**config.mk**
```make
export PLATFORM = asap7
export DESIGN_NAME = wb_port_scheduler_flat
export DESIGN_NICKNAME = d
export VERILOG_FILES = /design/src/rtl/wb_port_scheduler_if.sv /design/src/rtl/wb_port_scheduler.sv /design/src/flat_wrapper.sv
export SDC_FILE = /design/constraint.sdc
export NUM_CORES = 1
export LEC_CHECK = 0
export BUFFER_PORTS_ARGS = -buffer_cell BUFx2_ASAP7_75t_R
export CORE_UTILIZATION = 48
export CORNER = WC
export CTS_CLUSTER_DIAMETER = 20
export DETAILED_ROUTE_END_ITERATION = 8
export GPL_TIMING_DRIVEN = 0
export PLACE_DENSITY = 0.87
export SLEW_MARGIN = 20
export SYNTH_ARGS = -nofsm -noshare
export SYNTH_HDL_FRONTEND = slang
export SYNTH_SLANG_ARGS = --single-unit
```
**constraint.sdc**
```tcl
# times in ps, capacitances in fF
create_clock -name clk_i -period 370 [get_ports clk_i]
set_input_delay 74 -clock clk_i [delete_from_list [all_inputs] [get_ports clk_i]]
set_output_delay 74 -clock clk_i [all_outputs]
set_load 0.5 [all_outputs]
```
**src/rtl/wb_port_scheduler_if.sv**
```systemverilog
// Shared width package and the handshake/bus interface for wb_port_scheduler.
// The master modport drives requests and reads grants; the slave modport is the scheduler.
package params_pkg;
  localparam int REGISTER_WIDTH = 5;
endpackage

interface wb_port_scheduler_if #(
  parameter int REGISTER_WIDTH = params_pkg::REGISTER_WIDTH
) ();
  logic                      ex_issue_i;
  logic [REGISTER_WIDTH-1:0] ex_issue_wr_reg_i;
  logic                      mem_wb_req_i;
  logic [REGISTER_WIDTH-1:0] mem_wr_reg_i;
  logic                      alu_wb_req_i;
  logic [REGISTER_WIDTH-1:0] alu_wr_reg_i;
  logic                      ex_allowed_wb_o;
  logic                      alu_allowed_wb_o;
  logic                      wb_is_next_cycle_o;
  logic                      rf_wr_en_o;
  logic [REGISTER_WIDTH-1:0] rf_wr_reg_o;
  logic [1:0]                rf_wr_src_o;
  logic                      err_o;
  logic [31:0]               ex_conflict_cnt_o;
  logic [31:0]               alu_conflict_cnt_o;

  modport master (
    output ex_issue_i, ex_issue_wr_reg_i, mem_wb_req_i, mem_wr_reg_i,
           alu_wb_req_i, alu_wr_reg_i,
    input  ex_allowed_wb_o, alu_allowed_wb_o, wb_is_next_cycle_o, rf_wr_en_o,
           rf_wr_reg_o, rf_wr_src_o, err_o, ex_conflict_cnt_o, alu_conflict_cnt_o
  );

  modport slave (
    input  ex_issue_i, ex_issue_wr_reg_i, mem_wb_req_i, mem_wr_reg_i,
           alu_wb_req_i, alu_wr_reg_i,
    output ex_allowed_wb_o, alu_allowed_wb_o, wb_is_next_cycle_o, rf_wr_en_o,
           rf_wr_reg_o, rf_wr_src_o, err_o, ex_conflict_cnt_o, alu_conflict_cnt_o
  );
endinterface

```
**src/rtl/wb_port_scheduler.sv**
```systemverilog
// Register-file write-port arbiter: MEM > EX (reserved at issue) > ALU.
// Optional conflict counters are built when WB_SCHED_STATS_EN is defined.
module wb_port_scheduler #(
  parameter int EX_LATENCY     = 5,
  parameter int REGISTER_WIDTH = params_pkg::REGISTER_WIDTH
) (
  input  logic              clk_i,
  input  logic              rst_i,
  wb_port_scheduler_if.slave bus
);
  logic [EX_LATENCY-1:0]                     res_q;
  logic [EX_LATENCY-1:0][REGISTER_WIDTH-1:0] reg_q;
  logic                                      err_q;
  logic                                      freeze;
  logic                                      alu_allowed;

  assign freeze      = res_q[0] & bus.mem_wb_req_i;
  assign alu_allowed = !bus.mem_wb_req_i & !res_q[0];

  assign bus.ex_allowed_wb_o    = res_q[0] & !bus.mem_wb_req_i;
  assign bus.alu_allowed_wb_o   = alu_allowed;
  // A stalled EX result stays in slot 0 and retries next cycle.
  assign bus.wb_is_next_cycle_o = freeze ? res_q[0] : res_q[1];
  assign bus.err_o              = err_q;

  always_comb begin
    bus.rf_wr_en_o  = 1'b0;
    bus.rf_wr_reg_o = '0;
    bus.rf_wr_src_o = 2'd0;
    if (bus.mem_wb_req_i) begin
      bus.rf_wr_en_o  = 1'b1;
      bus.rf_wr_reg_o = bus.mem_wr_reg_i;
      bus.rf_wr_src_o = 2'd1;
    end else if (res_q[0]) begin
      bus.rf_wr_en_o  = 1'b1;
      bus.rf_wr_reg_o = reg_q[0];
      bus.rf_wr_src_o = 2'd2;
    end else if (bus.alu_wb_req_i) begin
      bus.rf_wr_en_o  = 1'b1;
      bus.rf_wr_reg_o = bus.alu_wr_reg_i;
      bus.rf_wr_src_o = 2'd3;
    end
  end

  always_ff @(posedge clk_i or posedge rst_i) begin
    if (rst_i) begin
      res_q <= '0;
      reg_q <= '0;
      err_q <= 1'b0;
    end else begin
      if (!freeze) begin
        res_q <= {bus.ex_issue_i, res_q[EX_LATENCY-1:1]};
        reg_q <= {bus.ex_issue_wr_reg_i, reg_q[EX_LATENCY-1:1]};
      end
      // Issue while EX is stalled is dropped and flagged.
      if (freeze && bus.ex_issue_i) err_q <= 1'b1;
    end
  end

`ifdef WB_SCHED_STATS_EN
  logic [31:0] ex_cnt_q, alu_cnt_q;

  always_ff @(posedge clk_i or posedge rst_i) begin
    if (rst_i) begin
      ex_cnt_q  <= '0;
      alu_cnt_q <= '0;
    end else begin
      if (freeze && ex_cnt_q != 32'hFFFF_FFFF) ex_cnt_q <= ex_cnt_q + 32'd1;
      if (bus.alu_wb_req_i && !alu_allowed && alu_cnt_q != 32'hFFFF_FFFF)
        alu_cnt_q <= alu_cnt_q + 32'd1;
    end
  end

  assign bus.ex_conflict_cnt_o  = ex_cnt_q;
  assign bus.alu_conflict_cnt_o = alu_cnt_q;
`else
  assign bus.ex_conflict_cnt_o  = '0;
  assign bus.alu_conflict_cnt_o = '0;
`endif
endmodule

```
**src/flat_wrapper.sv**
```systemverilog
// flat-port wrapper written by rule: the top's interface ports become plain ports
module wb_port_scheduler_flat 
#(
  parameter int EX_LATENCY     = 5,
  parameter int REGISTER_WIDTH = params_pkg::REGISTER_WIDTH
)
  (clk_i, rst_i, bus_ex_issue_i, bus_ex_issue_wr_reg_i, bus_mem_wb_req_i, bus_mem_wr_reg_i, bus_alu_wb_req_i, bus_alu_wr_reg_i, bus_ex_allowed_wb_o, bus_alu_allowed_wb_o, bus_wb_is_next_cycle_o, bus_rf_wr_en_o, bus_rf_wr_reg_o, bus_rf_wr_src_o, bus_err_o, bus_ex_conflict_cnt_o, bus_alu_conflict_cnt_o);
  wb_port_scheduler_if #(.REGISTER_WIDTH(REGISTER_WIDTH)) bus_i ();
  input  logic clk_i;
  input  logic rst_i;
  input wire logic [$bits(bus_i.ex_issue_i)-1:0] bus_ex_issue_i;
  input wire logic [$bits(bus_i.ex_issue_wr_reg_i)-1:0] bus_ex_issue_wr_reg_i;
  input wire logic [$bits(bus_i.mem_wb_req_i)-1:0] bus_mem_wb_req_i;
  input wire logic [$bits(bus_i.mem_wr_reg_i)-1:0] bus_mem_wr_reg_i;
  input wire logic [$bits(bus_i.alu_wb_req_i)-1:0] bus_alu_wb_req_i;
  input wire logic [$bits(bus_i.alu_wr_reg_i)-1:0] bus_alu_wr_reg_i;
  output wire logic [$bits(bus_i.ex_allowed_wb_o)-1:0] bus_ex_allowed_wb_o;
  output wire logic [$bits(bus_i.alu_allowed_wb_o)-1:0] bus_alu_allowed_wb_o;
  output wire logic [$bits(bus_i.wb_is_next_cycle_o)-1:0] bus_wb_is_next_cycle_o;
  output wire logic [$bits(bus_i.rf_wr_en_o)-1:0] bus_rf_wr_en_o;
  output wire logic [$bits(bus_i.rf_wr_reg_o)-1:0] bus_rf_wr_reg_o;
  output wire logic [$bits(bus_i.rf_wr_src_o)-1:0] bus_rf_wr_src_o;
  output wire logic [$bits(bus_i.err_o)-1:0] bus_err_o;
  output wire logic [$bits(bus_i.ex_conflict_cnt_o)-1:0] bus_ex_conflict_cnt_o;
  output wire logic [$bits(bus_i.alu_conflict_cnt_o)-1:0] bus_alu_conflict_cnt_o;
  assign bus_i.ex_issue_i = bus_ex_issue_i;
  assign bus_i.ex_issue_wr_reg_i = bus_ex_issue_wr_reg_i;
  assign bus_i.mem_wb_req_i = bus_mem_wb_req_i;
  assign bus_i.mem_wr_reg_i = bus_mem_wr_reg_i;
  assign bus_i.alu_wb_req_i = bus_alu_wb_req_i;
  assign bus_i.alu_wr_reg_i = bus_alu_wr_reg_i;
  assign bus_ex_allowed_wb_o = bus_i.ex_allowed_wb_o;
  assign bus_alu_allowed_wb_o = bus_i.alu_allowed_wb_o;
  assign bus_wb_is_next_cycle_o = bus_i.wb_is_next_cycle_o;
  assign bus_rf_wr_en_o = bus_i.rf_wr_en_o;
  assign bus_rf_wr_reg_o = bus_i.rf_wr_reg_o;
  assign bus_rf_wr_src_o = bus_i.rf_wr_src_o;
  assign bus_err_o = bus_i.err_o;
  assign bus_ex_conflict_cnt_o = bus_i.ex_conflict_cnt_o;
  assign bus_alu_conflict_cnt_o = bus_i.alu_conflict_cnt_o;
  wb_port_scheduler #(.EX_LATENCY(EX_LATENCY), .REGISTER_WIDTH(REGISTER_WIDTH)) u_core (.clk_i(clk_i), .rst_i(rst_i), .bus(bus_i));
endmodule
```
==> qor.txt <==
Hold Fails Final Rpt - 0
CTS Hold Bufs - 0
Synth cell count leaders - BUFx2, AND3x1, DFFASRHQNx1, AOI21x1, INVx1
Initial Util - 49.72%
Average size of a mapped cell - 0.1341 um^2
Seq cells post-synth - 31
FF/Latch Area - 11.75 um^2
Sequential power share - 44.6%
Post-synth top area share - 43.83%
Row count - 27
Clock sink count - 31
Final ANT Viol Nets - 0
Fill count - 332
CP max FO - 5
Kind of start point of the critical path - register
Clk root buf - BUFx2
Leak - 407.5 nW
Int Pwr - 0.2245 mW
VDD IR max - 2347 uV
Switch Pwr - 0.1074 mW
CP endpoint kind - output port
Yosys top cell by area - DFFASRHQNx1
Failing checks - setup timing
CTS tree - done
Setup violators final - 9
First-pass GRT wire length - 801 um
DRT iter0 DRCs - 24
Die Y - 9.473 um
Clk Latency, worst-skew pair - 73 ps
CP required - 296 ps
Worst setup path startpoint - u_core.res_q[0]
Critical path type - register to output port
Total CTS buffers - 5
Clock transition at path regs - 44 ps
Diode count - 0
Avg WL per Cell - 1.265 um
Share of cells above drive strength 1 - 39.64%
Multi-input logic area - 8.456 um^2
All-Layer GR Usage - 6.950%
Reg2Reg Launch Point - u_core.res_q[0]
Setup ws final - -32.62 ps
Ys async rst share - 100.0%
Clock skew - 6.735 ps
Mapped Cells - 200
Worst flop-to-flop path endpoint - u_core.reg_q[21]
Combinational power share - 39.9%
Final worst-path cycle share - 108.8%
Top-count cell post-synth - BUFx2
Worst reg-to-reg path cell count - 6
DR vias - 1944
Flop2flop setup slack - 20 ps
Pin count of the biggest net entering global routing - 18
WL M3 - 223 um
Worst min path class - primary input to asynchronous set/reset pin
Core area - 53.93 um^2
DRT Wirelength - 496 um
Vias/cell - 4.959
PwrDens - 9112 nW/um^2
DR WL M4 - 73 um
CP Data Arrival Time - 329 ps
Clock Tree Buf Depth - 2
Clock power frac - 15.5%
Residual DRC count - 0
Library cells used by synthesis - 23
Cell Count, Final, Fillers Out - 392
Worst Tran Pin Value - 111.4 ps
Status - finished, violations left
Port Buffers - 31
Cell Area, Placed - 34.93 um^2
Tmin final - 402.6 ps
CTS HTree Levels - 2
Grt ovf - 0
Top cells by area, synth - DFFASRHQNx1, BUFx2, AND3x1
Synthesized area - 26.81 um^2
Drt pass-1 iters - 2
Design Area, Final - 36.46 um^2
RSZ-0062 raised after global routing - yes
Top sig layer - M5
Nets - 357
Die W - 9.473 um
Setup total negative slack - -212.6 ps
M2 WL - 163 um
Inst Count DP - 379
Post-DP HPWL - 402.5 um
Max-slew headroom - 65.18%
Die ar. - 89.74 um^2
I/O Pins - 96
Vias in the first global route - 1842
Predominant post-synthesis flop cell - DFFASRHQNx1
Max Cap Viol - 0
Fmax achieved - 2.484 GHz
Sequential fraction of the synthesis area - 43.83%
Area Growth Syn to Fin - 36.00%
Syn. warnings - 1
Slew Viols, Final - 0
Final Wtd Congestion - 0.4799
Sw frac - 32.31%
-- power by group through the flow --
stage	registers [mW]	clock network [mW]	logic [mW]
after detailed placement	0.153	0	0.117
final	0.148	0.0514	0.133
after global placement	0.152	0	0.115
after CTS	0.149	0.0522	0.129
after global routing	0.151	0.0544	0.140
after floorplan	0.149	0	0.0979
-- state kept, by name, summed over array words and instances, names as in the netlist --
signal	count
u_core.reg_q	25
u_core.bus.err_o	1
u_core.res_q	5
-- how the worst max path moves through the flow --
| stage | to | slack, ps |
|---|---|---|
| 2_1_floorplan | bus_rf_wr_reg_o[2] | 60 |
| 3_3_place_gp | bus_wb_is_next_cycle_o | 14 |
| 3_5_place_dp | bus_wb_is_next_cycle_o | 15 |
| 4_1_cts | bus_rf_wr_reg_o[2] | -36 |
| 5_1_grt | bus_rf_wr_reg_o[3] | -48 |
| 6_report | bus_rf_wr_reg_o[3] | -33 |
-- area by class of cell --
cell class              instances  area share, %
tie cells                      95          11.40
plain buffers                  74          16.67
well taps                      54          4.318
repair buffers                 38          8.637
multi-input cells              82          23.19
inverters                      10          1.399
clock buffers                   8          2.159
flip-flops and latches         31          32.23
-- worst max-delay path, stage by stage, from the launching register on --
cell and delay (ps):
DFFASRHQNx1 99, BUFx6f 40, BUFx12f 28, AND3x1 23
OA22x2 39, BUFx3 27
-- layer usage --
| layer | vias up | GRT usage [%] |
|---|---|---|
| M2 | 977 | 14.16 |
| M1 | 773 | - |
| M6 | 0 | 0 |
| M4 | 47 | 3.978 |
| M3 | 147 | 13.16 |
| M7 | - | 0 |
| M5 | 0 | 2.997 |
-- cell families (layout without fill, tap and decap cells) --
group | count (synthesis) | in the layout | share of synthesized area, %
AND/OR/NAND/NOR | 39 | 39 | 12.94
other | 2 | 95 | 0.3263
AO/OA/AOI/OAI | 43 | 43 | 18.60
flip-flops | 31 | 31 | 43.83
buffers and inverters | 85 | 130 | 24.31
-- layout by cell type, fill, tap and decap left out --
master | netlist | final
BUFx2 | 67 | 101
TIELOx1 | 1 | 64
AND3x1 | 33 | 33
DFFASRHQNx1 | 31 | 31
TIEHIx1 | 1 | 31
AOI21x1 | 23 | 23
BUFx3 | 2 | 8
INVx1 | 8 | 7
OAI21x1 | 7 | 7
BUFx6f | 4 | 6
OA22x2 | 5 | 5
AO21x1 | 4 | 4
AO21x2 | 3 | 3
BUFx12f | 1 | 2
NAND2x1 | 2 | 2
INVx2 | 1 | 2
BUFx8 | 0 | 2
INVx4 | 1 | 1
NAND2x2 | 1 | 1
AND2x2 | 1 | 1
NOR2x1 | 1 | 1
OA21x2 | 1 | 1
OR3x1 | 1 | 1
BUFx10 | 0 | 1
-- metrics by stage --
stage                     hold WS (ps)  total power [mW]  utilization [%]  worst slack, ps
final                            14.67            0.3323            67.61           -32.62
after global routing             12.67            0.3452            67.61           -47.53
after CTS                        13.63            0.3300            67.32           -36.16
after detailed placement         81.70            0.2696            64.77            15.16
after global placement           80.30            0.2668            64.37            13.81
after floorplan                  77.73            0.2474                -            60.26
-- repair_timing --
item / 4_1_cts / 5_1_grt
setup buffers: 5 / 0
setup endpoints to repair: 11 / 11
pin swaps: 1 / 0
gates resized for setup: 10 / 4
gates cloned: 1 / 0
Power figures use the tool's default switching activity.
